**config.mk**
```make
export PLATFORM = ihp-sg13g2
export DESIGN_NAME = fetch_sequencer_flat
export DESIGN_NICKNAME = d
export VERILOG_FILES = /design/src/rtl/fetch_sequencer_if.sv /design/src/rtl/fetch_sequencer.sv /design/src/flat_wrapper.sv
export SDC_FILE = /design/constraint.sdc
export NUM_CORES = 1
export LEC_CHECK = 0
export ABC_AREA = 1
export BUFFER_PORTS_ARGS = -buffer_cell sg13g2_buf_2
export CAP_MARGIN = 20
export CELL_PAD_IN_SITES_DETAIL_PLACEMENT = 0
export CELL_PAD_IN_SITES_GLOBAL_PLACEMENT = 1
export CORE_MARGIN = 20
export CORE_UTILIZATION = 45
export DETAILED_ROUTE_END_ITERATION = 8
export PLACE_DENSITY_LB_ADDON = 0.1
export SLEW_MARGIN = 5
export SYNTH_ARGS = -nofsm -noshare
export SYNTH_HDL_FRONTEND = slang
export SYNTH_SLANG_ARGS = --single-unit
```
**constraint.sdc**
```tcl
create_clock -name CLK -period 4.28 [get_ports CLK]
set_clock_uncertainty 0.05 [all_clocks]
set_input_delay 0.428 -clock CLK [delete_from_list [all_inputs] [get_ports CLK]]
set_output_delay 0.428 -clock CLK [all_outputs]
set_load 0.01 [all_outputs]
```
**src/rtl/fetch_sequencer_if.sv**
```systemverilog
// Control bundle between the fetch sequencer, the instruction unit strobes
// and the execute-stage issue handshake.
interface fetch_sequencer_if;
  logic [31:0] IR_out;
  logic        ex_ready;
  logic        ex_done;
  logic        ex_taken;
  logic        im_cs;
  logic        im_rd;
  logic        im_wr;
  logic        pc_inc;
  logic        pc_ld;
  logic        ir_ld;
  logic [1:0]  pc_sel;
  logic        issue_valid;
  logic        halted;
  logic        ex_timeout;
  logic [31:0] instr_count;

  // Sequencer side
  modport master (
    input  IR_out, ex_ready, ex_done, ex_taken,
    output im_cs, im_rd, im_wr, pc_inc, pc_ld, ir_ld, pc_sel,
           issue_valid, halted, ex_timeout, instr_count
  );

  // Instruction unit / execute side
  modport slave (
    output IR_out, ex_ready, ex_done, ex_taken,
    input  im_cs, im_rd, im_wr, pc_inc, pc_ld, ir_ld, pc_sel,
           issue_valid, halted, ex_timeout, instr_count
  );
endinterface

```
**src/rtl/fetch_sequencer.sv**
```systemverilog
// Multicycle fetch/decode/issue sequencer: drives instruction-unit strobes,
// issues to execute, resolves control flow after execute and halts on break.
module fetch_sequencer #(
  parameter int unsigned IM_WAIT  = 0,
  parameter int unsigned WD_LIMIT = 255
) (
  input logic              CLK,
  input logic              RESET,
  fetch_sequencer_if.master bus
);

  localparam int unsigned WAIT_W = 4;
  localparam int unsigned WD_W   = 16;
  localparam int unsigned CNT_W  = 32;

  localparam logic [2:0] S_START    = 3'd0;
  localparam logic [2:0] S_FETCH    = 3'd1;
  localparam logic [2:0] S_IR_LOAD  = 3'd2;
  localparam logic [2:0] S_DECODE   = 3'd3;
  localparam logic [2:0] S_ISSUE    = 3'd4;
  localparam logic [2:0] S_WAIT_EX  = 3'd5;
  localparam logic [2:0] S_REDIRECT = 3'd6;
  localparam logic [2:0] S_HALT     = 3'd7;

  localparam logic [1:0] CLS_PLAIN = 2'd0;
  localparam logic [1:0] CLS_BR    = 2'd1;
  localparam logic [1:0] CLS_JAL   = 2'd2;
  localparam logic [1:0] CLS_JR    = 2'd3;

  localparam logic [1:0] SEL_BRANCH = 2'd0;
  localparam logic [1:0] SEL_JUMP   = 2'd1;
  localparam logic [1:0] SEL_REG    = 2'd2;

  localparam logic [5:0] OP_SPECIAL = 6'h00;
  localparam logic [5:0] OP_J       = 6'h02;
  localparam logic [5:0] OP_JAL     = 6'h03;
  localparam logic [5:0] OP_BEQ     = 6'h04;
  localparam logic [5:0] OP_BNE     = 6'h05;
  localparam logic [5:0] FN_JR      = 6'h08;
  localparam logic [5:0] FN_BREAK   = 6'h0D;

  logic [2:0]        state_q, state_d;
  logic [WAIT_W-1:0] wait_q, wait_d;
  logic [WD_W-1:0]   wd_q, wd_d;
  logic [1:0]        cls_q, cls_d;
  logic [1:0]        pc_sel_q, pc_sel_d;
  logic [CNT_W-1:0]  cnt_q, cnt_d;
  logic              tmo_q, tmo_d;

  logic im_cs_c, im_rd_c, pc_inc_c, pc_ld_c, ir_ld_c, issue_valid_c, halted_c;

  logic [5:0] op, funct;
  logic       unused_ir;

  assign op        = bus.IR_out[31:26];
  assign funct     = bus.IR_out[5:0];
  assign unused_ir = ^bus.IR_out[25:6];

  // State and datapath registers
  always_ff @(posedge CLK or negedge RESET) begin
    if (!RESET) begin
      state_q  <= S_START;
      wait_q   <= '0;
      wd_q     <= '0;
      cls_q    <= CLS_PLAIN;
      pc_sel_q <= SEL_BRANCH;
      cnt_q    <= '0;
      tmo_q    <= 1'b0;
    end else begin
      state_q  <= state_d;
      wait_q   <= wait_d;
      wd_q     <= wd_d;
      cls_q    <= cls_d;
      pc_sel_q <= pc_sel_d;
      cnt_q    <= cnt_d;
      tmo_q    <= tmo_d;
    end
  end

  // Next-state logic and Moore output decode
  always_comb begin
    state_d       = state_q;
    wait_d        = wait_q;
    wd_d          = wd_q;
    cls_d         = cls_q;
    pc_sel_d      = pc_sel_q;
    cnt_d         = cnt_q;
    tmo_d         = tmo_q;
    im_cs_c       = 1'b0;
    im_rd_c       = 1'b0;
    pc_inc_c      = 1'b0;
    pc_ld_c       = 1'b0;
    ir_ld_c       = 1'b0;
    issue_valid_c = 1'b0;
    halted_c      = 1'b0;

    case (state_q)
      S_START: begin
        state_d = S_FETCH;
      end
      S_FETCH: begin
        im_cs_c = 1'b1;
        im_rd_c = 1'b1;
        if (wait_q == WAIT_W'(IM_WAIT)) begin
          wait_d  = '0;
          state_d = S_IR_LOAD;
        end else begin
          wait_d = wait_q + WAIT_W'(1);
        end
      end
      S_IR_LOAD: begin
        im_cs_c  = 1'b1;
        im_rd_c  = 1'b1;
        ir_ld_c  = 1'b1;
        pc_inc_c = 1'b1;
        state_d  = S_DECODE;
      end
      S_DECODE: begin
        state_d = S_ISSUE;
        cls_d   = CLS_PLAIN;
        case (op)
          OP_J: begin
            pc_sel_d = SEL_JUMP;
            cnt_d    = cnt_q + CNT_W'(1);
            state_d  = S_REDIRECT;
          end
          OP_SPECIAL: begin
            if (funct == FN_BREAK) begin
              cnt_d   = cnt_q + CNT_W'(1);
              state_d = S_HALT;
            end else if (funct == FN_JR) begin
              cls_d = CLS_JR;
            end
          end
          OP_JAL:         cls_d = CLS_JAL;
          OP_BEQ, OP_BNE: cls_d = CLS_BR;
          default:        cls_d = CLS_PLAIN;
        endcase
      end
      S_ISSUE: begin
        issue_valid_c = 1'b1;
        if (bus.ex_ready) begin
          wd_d    = '0;
          state_d = S_WAIT_EX;
        end
      end
      S_WAIT_EX: begin
        // Completion takes priority over a watchdog expiring on the same cycle
        if (bus.ex_done) begin
          cnt_d   = cnt_q + CNT_W'(1);
          state_d = S_FETCH;
          case (cls_q)
            CLS_BR: begin
              if (bus.ex_taken) begin
                pc_sel_d = SEL_BRANCH;
                state_d  = S_REDIRECT;
              end
            end
            CLS_JAL: begin
              pc_sel_d = SEL_JUMP;
              state_d  = S_REDIRECT;
            end
            CLS_JR: begin
              pc_sel_d = SEL_REG;
              state_d  = S_REDIRECT;
            end
            default: state_d = S_FETCH;
          endcase
        end else if (wd_q == WD_W'(WD_LIMIT - 1)) begin
          tmo_d   = 1'b1;
          state_d = S_HALT;
        end else begin
          wd_d = wd_q + WD_W'(1);
        end
      end
      S_REDIRECT: begin
        pc_ld_c = 1'b1;
        state_d = S_FETCH;
      end
      S_HALT: begin
        halted_c = 1'b1;
      end
      default: state_d = S_START;
    endcase
  end

  assign bus.im_cs       = im_cs_c;
  assign bus.im_rd       = im_rd_c;
  assign bus.im_wr       = 1'b0;
  assign bus.pc_inc      = pc_inc_c;
  assign bus.pc_ld       = pc_ld_c;
  assign bus.ir_ld       = ir_ld_c;
  assign bus.pc_sel      = pc_sel_q;
  assign bus.issue_valid = issue_valid_c;
  assign bus.halted      = halted_c;
  assign bus.ex_timeout  = tmo_q;
  assign bus.instr_count = cnt_q;

endmodule

```
**src/flat_wrapper.sv**
```systemverilog
// flat-port wrapper written by rule: the top's interface ports become plain ports
module fetch_sequencer_flat 
#(
  parameter int unsigned IM_WAIT  = 0,
  parameter int unsigned WD_LIMIT = 255
)
  (CLK, RESET, bus_IR_out, bus_ex_ready, bus_ex_done, bus_ex_taken, bus_im_cs, bus_im_rd, bus_im_wr, bus_pc_inc, bus_pc_ld, bus_ir_ld, bus_pc_sel, bus_issue_valid, bus_halted, bus_ex_timeout, bus_instr_count);
  fetch_sequencer_if bus_i ();
  input logic CLK;
  input logic RESET;
  input wire logic [$bits(bus_i.IR_out)-1:0] bus_IR_out;
  input wire logic [$bits(bus_i.ex_ready)-1:0] bus_ex_ready;
  input wire logic [$bits(bus_i.ex_done)-1:0] bus_ex_done;
  input wire logic [$bits(bus_i.ex_taken)-1:0] bus_ex_taken;
  output wire logic [$bits(bus_i.im_cs)-1:0] bus_im_cs;
  output wire logic [$bits(bus_i.im_rd)-1:0] bus_im_rd;
  output wire logic [$bits(bus_i.im_wr)-1:0] bus_im_wr;
  output wire logic [$bits(bus_i.pc_inc)-1:0] bus_pc_inc;
  output wire logic [$bits(bus_i.pc_ld)-1:0] bus_pc_ld;
  output wire logic [$bits(bus_i.ir_ld)-1:0] bus_ir_ld;
  output wire logic [$bits(bus_i.pc_sel)-1:0] bus_pc_sel;
  output wire logic [$bits(bus_i.issue_valid)-1:0] bus_issue_valid;
  output wire logic [$bits(bus_i.halted)-1:0] bus_halted;
  output wire logic [$bits(bus_i.ex_timeout)-1:0] bus_ex_timeout;
  output wire logic [$bits(bus_i.instr_count)-1:0] bus_instr_count;
  assign bus_i.IR_out = bus_IR_out;
  assign bus_i.ex_ready = bus_ex_ready;
  assign bus_i.ex_done = bus_ex_done;
  assign bus_i.ex_taken = bus_ex_taken;
  assign bus_im_cs = bus_i.im_cs;
  assign bus_im_rd = bus_i.im_rd;
  assign bus_im_wr = bus_i.im_wr;
  assign bus_pc_inc = bus_i.pc_inc;
  assign bus_pc_ld = bus_i.pc_ld;
  assign bus_ir_ld = bus_i.ir_ld;
  assign bus_pc_sel = bus_i.pc_sel;
  assign bus_issue_valid = bus_i.issue_valid;
  assign bus_halted = bus_i.halted;
  assign bus_ex_timeout = bus_i.ex_timeout;
  assign bus_instr_count = bus_i.instr_count;
  fetch_sequencer #(.IM_WAIT(IM_WAIT), .WD_LIMIT(WD_LIMIT)) u_core (.CLK(CLK), .RESET(RESET), .bus(bus_i));
endmodule
```
==> results of run 1 <==
-- metal layers --
metal / global-route usage, % / part of all wire (%)
Metal5: 0 / 0
Metal4: 0 / 0.70
Metal3: 10.9 / 49
Metal2: 14.1 / 50
-- state kept, by name (all words and copies together) (netlist names) --
register	cells
u_core.bus.pc_sel	2
u_core.state_q	3
u_core.cls_q	2
u_core.wait_q	4
u_core.wd_q	16
u_core.bus.instr_count	32
u_core.bus.ex_timeout	1
-- cell usage in the layout (no fill, tap or decap), types with 11 or more instances in the layout --
cell type / count
xnor2_1: 20
buf_1: 11
nand3_1: 22
nand2_1: 39
inv_1: 54
nor2_1: 43
buf_8: 16
nor3_1: 21
dfrbpq_1: 60
buf_2: 58
a21oi_1: 23
nor2b_1: 11
o21ai_1: 15
-- cell type report --
class	count	area, µm²	share of cell area, %
Sequential cell	60	2940	45.3
Inverter	51	279	4.30
Timing Repair Buffer	69	606	9.33
Multi-Input combinational cell	238	2250	34.6
Tie cell	1	7.26	0.112
Clock buffer	17	392	6.04
Clock inverter	4	21.8	0.335
-- worst paths after layout --
kind | slack [ns] | cells after the start | to | startpoint
worst max-delay path | 2.29 | 14 | u_core.wd_q[10]$_DFFE_PN0P_ | u_core.state_q[2]$_DFFE_PN0P_
worst min-delay path | 0.23 | 1 | u_core.bus.instr_count[31]$_DFFE_PN0P_ | u_core.bus.instr_count[31]$_DFFE_PN0P_
worst max register to register | 2.29 | 14 | u_core.wd_q[10]$_DFFE_PN0P_ | u_core.state_q[2]$_DFFE_PN0P_
worst min register to register | 0.23 | 1 | u_core.bus.instr_count[31]$_DFFE_PN0P_ | u_core.bus.instr_count[31]$_DFFE_PN0P_
max in group asynchronous | 3.18 | 4 | u_core.bus.instr_count[21]$_DFFE_PN0P_ | RESET
min in group asynchronous | 0.26 | 1 | u_core.state_q[2]$_DFFE_PN0P_ | RESET
-- worst max-delay path, delay by kind of cell (launching register included) --
family	cells	cell delay, ns
AND/OR/NAND/NOR	9	1.09
buffers and inverters	4	0.36
flip-flops	1	0.24
XOR/XNOR	1	0.13
-- report_power, final --
part           switching, mW  internal (mW)
logic                  0.167          0.107
registers             0.0508          0.884
clock network          0.156          0.284
-- logic make-up (layout without fill, tap and decap cells) --
group | Yosys count | after routing | synth area share [%]
AND/OR/NAND/NOR | 171 | 171 | 27.0
flip-flops | 60 | 60 | 53.3
buffers and inverters | 56 | 141 | 5.73
AO/OA/AOI/OAI | 39 | 39 | 6.45
XOR/XNOR | 28 | 28 | 7.38
other | 1 | 1 | 0.132
==> impl_metrics.csv, run 1 <==
group,metric,value,unit
status,result_of_the_run,"finished, violations left",
status,violations,"max-fanout violations",
clocking,number_of_clock_buffers_inserted_by_tritoncts,17,
grt,initial_antenna_violation_count,0,
place,place_inst,419,
drt,detail_route.wirelength,9.39,mm
sta,finalCriticalPeriod,1.99,ns
final_layout,fillerInstances,667,
clocking,cts-resized-gates,0,
place,number_of_i_o_port_buffers,58,
floorplan,core_region_area,11700,µm²
place,dpl.hpwl,7.53,mm
final_layout,final-instance-count-excl-fill,440,
place,placed_cell_area,6080,µm²
sta,final-max-slew-violation-count,0,
place,pre_cts_slack,2.06,ns
floorplan,row_count,28,
setup_path,worst_ep_required_time,4.44,ns
clocking,clk_pin_slew,0.03,ns
sta,timing.final.hold_violations,0,
yosys,synth_area,5510,µm²
yosys,synth.top_cell.area_share,53.3,%
clocking,cts.root.buffer_cell,"buf_4",
grt,via_count_of_the_first_global_routing_pass,2648,
yosys,ys_dominant_reg_cell,"dfrbpq_1",
sta,slew_headroom,87.0,%
final_layout,antenna_cells_inserted,0,
drt,drt-initial-drc-count,68,
grt,grt_pass1_wl,15.5,mm
drt,mean_routed_wirelength_per_cell,21.3,µm
yosys,synth-seq-cells,60,
yosys,syn_area_per_cell,15.5,µm²
drt,drt-metal2-wl,4.70,mm
setup_path,timing.critical_path.to_type,"flip-flop",
final_layout,design_area,6490,µm²
setup_path,critPathLaunchType,"flip-flop",
floorplan,ioPinCount,80,
yosys,yosys_warnings,1,
yosys,yosys-top-cells-count,"60 x dfrbpq_1, 50 x inv_1, 43 x nor2_1",
final_layout,drive_above_1_share,20.0,%
floorplan,fp.dieH,151,µm
setup_path,crit_arrival,2.15,ns
setup_path,worst-path-max-fanout,7,
job,max_cap_viol_count,0,
drt,route.metal3.wl,4.62,mm
yosys,synth_nets,392,
setup_path,max_stage_delay,0.24,ns
floorplan,initial_utilization,47.2,%
sta,finalHoldWorstSlack,0.233,ns
drt,antenna_left,0,
sta,timing.setup.tns,0,ns
sta,drv_fanout,1,
yosys,synthesis.instances,355,
final_layout,synthToLayoutAreaGrowth,17.8,%
min_path,hold_path.class,"reg2reg",
floorplan,die_width,151,µm
yosys,sequential_fraction_of_the_synthesis_area,53.3,%
clocking,cts_max_level,4,
clocking,cts_tree,"done",
clocking,clock_sink_count,60,
clocking,cts_stage_hold_buffer_count,0,
yosys,post-synth-top-count-cell,"dfrbpq_1",
drt,drc,0,
setup_path,crit_top_cell,"nand2_1",
place,gp_routability_congestion,0.537,
sta,setup_violations,0,
drt,via_count_normalized_by_instance_count,5.65,
sta,fmaxAchievable,503,MHz
yosys,synth_cell_types,25,
final_layout,final_nets,475,
yosys,post_synth_main_area_contributors,"dfrbpq_1 53%, nor2_1 5.7%, xnor2_1 5.3%",
setup_path,cp_slowest_cell,"dfrbpq_1",
setup_path,crit_type,"reg2reg",
sta,max_slew.worst_pin.slew,0.326,ns
sta,fin_ws,2.29,ns
pwr,power_density,254,nW/µm²
pwr,power.total,1.65,mW
drt,detailedRoute.firstPassIterationCount,4,
clocking,insertion_delay,0.33,ns
pwr,vdd_ir_drop_max,1.51,mV
grt,grt_remaining_overflow,0,
final_layout,finalCoreUtilization,55.6,%
grt,largest_net_degree_at_the_start_of_global_routing,17,
drt,detailroute.wirelength.metal4,66,µm
grt,total_routing_usage_reported_by_global_routing,6.17,%
sta,final.period_utilization,46.5,%
floorplan,tap-cell-count,0,
yosys,post-synth-top-area-cell,"dfrbpq_1",
setup_path,crit_chain,"inv_1, nor3_2, inv_2, nor2_1, nand2_1, nand2_2, nand2_1, inv_1, nand2_1, inv_1, nand2_1, nor3_1, xnor2_1, nor2_1",
pwr,power_leakage,355,nW
floorplan,floorplan.die_area,22700,µm²
sta,grt_setup_unrepaired,"no",
clocking,cts_buffer_depth,2,
clocking,post_cts.repair.setup_buffers,0,
drt,via_count,2485,
(Power assumes the default switching activity.)
==> inputs of run 2 (changes only) <==
--- a/config.mk
+++ b/config.mk
@@ -11,7 +11,7 @@
 export CELL_PAD_IN_SITES_DETAIL_PLACEMENT = 0
 export CELL_PAD_IN_SITES_GLOBAL_PLACEMENT = 1
 export CORE_MARGIN = 20
-export CORE_UTILIZATION = 45
+export CORE_UTILIZATION = 38
 export DETAILED_ROUTE_END_ITERATION = 8
 export PLACE_DENSITY_LB_ADDON = 0.1
 export SLEW_MARGIN = 5
==> constraint.sdc (replaced) <==
create_clock -name CLK -period 1.7 [get_ports CLK]
set_clock_uncertainty 0.05 [all_clocks]
set_input_delay 0.17 -clock CLK [delete_from_list [all_inputs] [get_ports CLK]]
set_output_delay 0.17 -clock CLK [all_outputs]
set_load 0.01 [all_outputs]
==> impl_metrics.csv, run 2 (synthesis gave the netlist of run 1 again) <==
group,metric,value,unit
setup_path,critPathLaunchType,"flip-flop",
place,dpl.hpwl,7.89,mm
drt,detailedRoute.firstPassIterationCount,4,
floorplan,die_width,160,µm
sta,slew_headroom,88.2,%
drt,drc,0,
sta,grt_setup_unrepaired,"yes",
setup_path,max_stage_delay,0.21,ns
clocking,number_of_clock_buffers_inserted_by_tritoncts,17,
floorplan,tap-cell-count,0,
floorplan,ioPinCount,80,
final_layout,synthToLayoutAreaGrowth,22.6,%
final_layout,antenna_cells_inserted,0,
clocking,cts_tree,"done",
pwr,power.total,4.21,mW
drt,antenna_left,0,
sta,final.period_utilization,90.9,%
status,violations,"max-fanout violations",
grt,total_routing_usage_reported_by_global_routing,5.62,%
final_layout,finalCoreUtilization,48.0,%
clocking,cts_max_level,4,
grt,grt_remaining_overflow,0,
status,result_of_the_run,"finished, violations left",
clocking,cts.root.buffer_cell,"buf_4",
sta,finalCriticalPeriod,1.55,ns
setup_path,crit_arrival,1.70,ns
place,gp_routability_congestion,0.514,
clocking,clk_pin_slew,0.03,ns
pwr,power_leakage,487,nW
grt,initial_antenna_violation_count,0,
final_layout,most-common-layout-cells,"59 x buf_2, 58 x dfrbpq_1, 53 x inv_1, 42 x nor2_1, 39 x nand2_1",
place,pre_cts_slack,0.0448,ns
place,place_inst,440,
drt,detailroute.wirelength.metal4,40,µm
clocking,insertion_delay,0.33,ns
sta,fmaxAchievable,647,MHz
drt,via_count,2499,
setup_path,timing.critical_path.to_type,"flip-flop",
place,number_of_i_o_port_buffers,58,
sta,timing.final.hold_violations,0,
sta,finalHoldWorstSlack,0.0614,ns
drt,via_count_normalized_by_instance_count,5.33,
setup_path,crit_type,"reg2reg",
setup_path,worst_ep_required_time,1.86,ns
setup_path,crit_chain,"nand2_2, nor2_2, nand3_1, nor2b_2, nor2_2, nor3_2, nand4_1, nor3_2, buf_2, nand4_1, a21oi_1",
floorplan,floorplan.die_area,25700,µm²
final_layout,layout.cells.most_common,"buf_2",
pwr,vdd_ir_drop_max,6.82,mV
setup_path,cp_slowest_cell,"dfrbpq_2",
drt,drt-metal2-wl,5.23,mm
final_layout,final_nets,504,
clocking,cts_buffer_depth,2,
grt,largest_net_degree_at_the_start_of_global_routing,17,
sta,setup_violations,0,
drt,drt-initial-drc-count,40,
floorplan,core_region_area,14100,µm²
min_path,hold_path.class,"in2reg",
final_layout,largest_reg_flops,32,
drt,route.metal3.wl,4.73,mm
sta,fin_ws,0.155,ns
sta,timing.setup.tns,0,ns
floorplan,initial_utilization,39.2,%
sta,drv_fanout,1,
final_layout,drive_above_1_share,20.5,%
drt,mean_routed_wirelength_per_cell,21.3,µm
grt,via_count_of_the_first_global_routing_pass,2776,
sta,final-max-slew-violation-count,0,
job,max_cap_viol_count,0,
sta,max_slew.worst_pin.slew,0.295,ns
floorplan,fp.dieH,160,µm
clocking,clock_sink_count,60,
pwr,power_density,624,nW/µm²
place,placed_cell_area,6230,µm²
final_layout,design_area,6760,µm²
setup_path,worst-path-max-fanout,5,
grt,grt_pass1_wl,16.6,mm
final_layout,final-instance-count-excl-fill,469,
drt,detail_route.wirelength,10.0,mm
floorplan,row_count,31,
## run 2: cell count changes in the layout (fill, tap and decap cells not counted)
cell | previous run | this run
buf_1 | 11 | 37
buf_2 | 58 | 59
dfrbpq_1 | 60 | 58
dfrbpq_2 | 0 | 2
dlygate4sd3_1 | 0 | 2
inv_1 | 54 | 53
inv_2 | 1 | 2
nor2_1 | 43 | 42
nor2_2 | 4 | 5
nor3_1 | 21 | 18
nor3_2 | 3 | 6
## run 2: power breakdown
| group | total (mW) | internal, mW | switching [mW] |
|---|---|---|---|
| Combinational | 0.739 | 0.302 | 0.436 |
| Sequential | 2.35 | 2.23 | 0.124 |
| Clock | 1.12 | 0.714 | 0.405 |
## run 2: area by class of cell
cell class | instances | area, µm²
tie | 1 | 7.26
timing repair buffer | 98 | 836
fill | 843 | 7310
clock buffer | 17 | 392
inverter | 51 | 281
clock inverter | 4 | 21.8
sequential | 60 | 2940
multi-input combinational | 238 | 2270
## run 2: final timing paths
check,from,to,slack [ns],cells after the start
worst max-delay path,u_core.state_q[0]$_DFFE_PN0P_,u_core.bus.instr_count[28]$_DFFE_PN0P_,0.15,11
worst min-delay path,bus_IR_out[29],u_core.cls_q[0]$_DFFE_PN0P_,0.06,4
worst max register to register,u_core.state_q[0]$_DFFE_PN0P_,u_core.bus.instr_count[28]$_DFFE_PN0P_,0.15,11
worst min register to register,u_core.wait_q[3]$_DFFE_PN0P_,u_core.wait_q[3]$_DFFE_PN0P_,0.23,1
max in group asynchronous,RESET,u_core.bus.pc_sel[0]$_DFFE_PN0P_,0.72,4
min in group asynchronous,RESET,u_core.bus.instr_count[10]$_DFFE_PN0P_,0.37,2
## run 2: repair_timing
action / CTS / global route
gates resized for setup: 0 / 8
setup buffers: 0 / 6
endpoints found under the setup margin: 0 / 12
hold buffers: 2 / 0
hold endpoints to repair: 2 / 0
## run 2: per-layer routing
metal / up-vias / global-route usage [%] / part of all wire (%)
Metal1: 1426 / - / -
Metal2: 1069 / 13.1 / 52
Metal5: - / 0 / 0
Metal3: 4 / 9.77 / 47
Metal4: 0 / 0 / 0.40
## run 2: critical path: cells and delay by family, from the launching register on
kind            cells  cell delay, ns
buf+inv             1            0.13
flops               1            0.21
simple gates        9            0.94
compound gates      1            0.08
==> inputs of run 3 (changes only) <==
--- a/config.mk
+++ b/config.mk
@@ -13,6 +13,7 @@
 export CORE_MARGIN = 20
 export CORE_UTILIZATION = 38
 export DETAILED_ROUTE_END_ITERATION = 8
+export MAX_ROUTING_LAYER = Metal4
 export PLACE_DENSITY_LB_ADDON = 0.1
 export SLEW_MARGIN = 5
 export SYNTH_ARGS = -nofsm -noshare
==> impl_metrics.csv, run 3 (synthesis gave the netlist of run 1 again) <==
group,metric,value,unit
status,result_of_the_run,"finished, violations left",
status,violations,"max-fanout violations",
place,dpl.hpwl,7.89,mm
setup_path,worst-path-max-fanout,5,
clocking,insertion_delay,0.33,ns
floorplan,die_width,160,µm
final_layout,seqCellArea,2940,µm²
sta,final-max-slew-violation-count,0,
final_layout,final_nets,504,
clocking,cts_max_level,4,
drt,via_count_normalized_by_instance_count,5.34,
sta,final.period_utilization,91.3,%
pwr,vdd_ir_drop_max,6.81,mV
grt,largest_net_degree_at_the_start_of_global_routing,17,
floorplan,floorplan.die_area,25700,µm²
drt,antenna_left,0,
sta,finalCriticalPeriod,1.55,ns
clocking,cts_tree,"done",
job,max_cap_viol_count,0,
final_layout,layout.cells.most_common,"buf_2",
pwr,power_leakage,486,nW
setup_path,reg2reg_setup_slack,0.15,ns
clocking,cts.root.buffer_cell,"buf_4",
clocking,cts_buffer_depth,2,
place,gp_routability_congestion,0.636,
grt,initial_antenna_violation_count,0,
final_layout,fillerInstances,845,
grt,via_count_of_the_first_global_routing_pass,2796,
sta,slew_headroom,88.2,%
setup_path,critPathLaunchType,"flip-flop",
sta,fin_ws,0.147,ns
final_layout,finalCoreUtilization,48.0,%
sta,finalHoldWorstSlack,0.0600,ns
drt,detail_route.wirelength,10.0,mm
sta,fmaxAchievable,644,MHz
grt,total_routing_usage_reported_by_global_routing,7.80,%
setup_path,crit_type,"reg2reg",
final_layout,design_area,6760,µm²
sta,timing.setup.tns,0,ns
drt,mean_routed_wirelength_per_cell,21.3,µm
sta,grt_setup_unrepaired,"yes",
drt,drt-initial-drc-count,59,
floorplan,initial_utilization,39.2,%
final_layout,synthToLayoutAreaGrowth,22.6,%
floorplan,fp.dieH,160,µm
setup_path,worstReg2RegEnd,"u_core.bus.instr_count[28]$_DFFE_PN0P_",
clocking,clock_sink_count,60,
grt,grt_pass1_wl,16.6,mm
setup_path,timing.critical_path.from,"u_core.state_q[0]$_DFFE_PN0P_",
grt,grt_remaining_overflow,0,
grt,metal2_usage,13.1,%
sta,drv_fanout,1,
floorplan,core_region_area,14100,µm²
floorplan,tap-cell-count,0,
pwr,power_density,623,nW/µm²
drt,via_count,2506,
final_layout,multiInputGateArea,2270,µm²
floorplan,row_count,31,
place,placed_cell_area,6230,µm²
clocking,number_of_clock_buffers_inserted_by_tritoncts,17,
setup_path,timing.critical_path.to_type,"flip-flop",
setup_path,worst_ep_required_time,1.86,ns
floorplan,ioPinCount,80,
drt,detailedRoute.firstPassIterationCount,4,
final_layout,largest_reg_flops,32,
setup_path,reg2regPathDepth,11,
setup_path,cp-endpoint,"u_core.bus.instr_count[28]$_DFFE_PN0P_",
drt,drc,0,
grt,grt_most_used_layer,"Metal2",
clocking,clk_pin_slew,0.03,ns
final_layout,most-common-layout-cells,"59 x buf_2, 58 x dfrbpq_1, 53 x inv_1, 42 x nor2_1, 39 x nand2_1",
sta,max_slew.worst_pin.slew,0.295,ns
grt,global_route.usage.metal3,9.74,%
setup_path,crit_arrival,1.71,ns
min_path,hold_path.class,"in2reg",
place,pre_cts_slack,0.0448,ns
grt,use_metal4,0,%
setup_path,worst_r2r_startpoint,"u_core.state_q[0]$_DFFE_PN0P_",
sta,timing.final.hold_violations,0,
sta,setup_violations,0,
final_layout,drive_above_1_share,20.5,%
final_layout,antenna_cells_inserted,0,
place,number_of_i_o_port_buffers,58,
==> run 3: cell counts in the layout (fill, tap and decap cells not counted) <==
No cell type changed its count.
==> run 3: final cells by class <==
cell class                      count  share of cell area, %
Sequential cell                    60                   43.6
Multi-Input combinational cell    238                   33.7
Timing Repair Buffer               98                   12.4
Clock buffer                       17                   5.80
Inverter                           51                   4.16
Clock inverter                      4                  0.322
Tie cell                            1                  0.107
==> run 3: how the worst min path moves through the flow <==
stage	from	end	depth (start not counted)	slack, ns
finish	bus_IR_out[29]	u_core.cls_q[0]$_DFFE_PN0P_	4	0.06
global route	bus_IR_out[29]	u_core.cls_q[0]$_DFFE_PN0P_	4	0.07
CTS	bus_IR_out[29]	u_core.cls_q[0]$_DFFE_PN0P_	4	0.04
detailed placement	u_core.wait_q[3]$_DFFE_PN0P_	u_core.wait_q[3]$_DFFE_PN0P_	1	0.23
global placement	u_core.bus.instr_count[31]$_DFFE_PN0P_	u_core.bus.instr_count[31]$_DFFE_PN0P_	1	0.22
floorplan	u_core.wait_q[3]$_DFFE_PN0P_	u_core.wait_q[3]$_DFFE_PN0P_	1	0.21
==> run 3: timing repair <==
action	4_1_cts	5_1_grt
hold endpoints to repair	2	0
setup buffers	0	6
hold buffers	2	0
resized for setup	0	8
endpoints found under the setup margin	0	12
==> run 3: report_power, final <==
group,total [mW],switching [mW],internal [mW]
clock network,1.12,0.403,0.714
logic,0.739,0.437,0.302
registers,2.35,0.124,2.23
==> run 3: routing by layer <==
metal / routed length, µm / vias up
Metal5: 0 / -
Metal4: 36 / 0
Metal3: 4720 / 6
Metal2: 5250 / 1074
Metal1: - / 1426
==> run 3: worst max-delay path, cell delays in order, from the launching register on <==
cell,delay (ns)
dfrbpq_2,0.21
nand2_2,0.06
nor2_2,0.09
nand3_1,0.11
nor2b_2,0.09
nor2_2,0.07
nor3_2,0.10
nand4_1,0.19
nor3_2,0.15
buf_2,0.13
nand4_1,0.10
a21oi_1,0.08
==> run 3: through the flow <==
step | power [mW] | cells
after global placement | 3.11 | 440
after CTS | 4.25 | 463
after global routing | 4.43 | 469
after floorplan | 2.80 | 355
after detailed placement | 3.11 | 440
final | 4.21 | 469
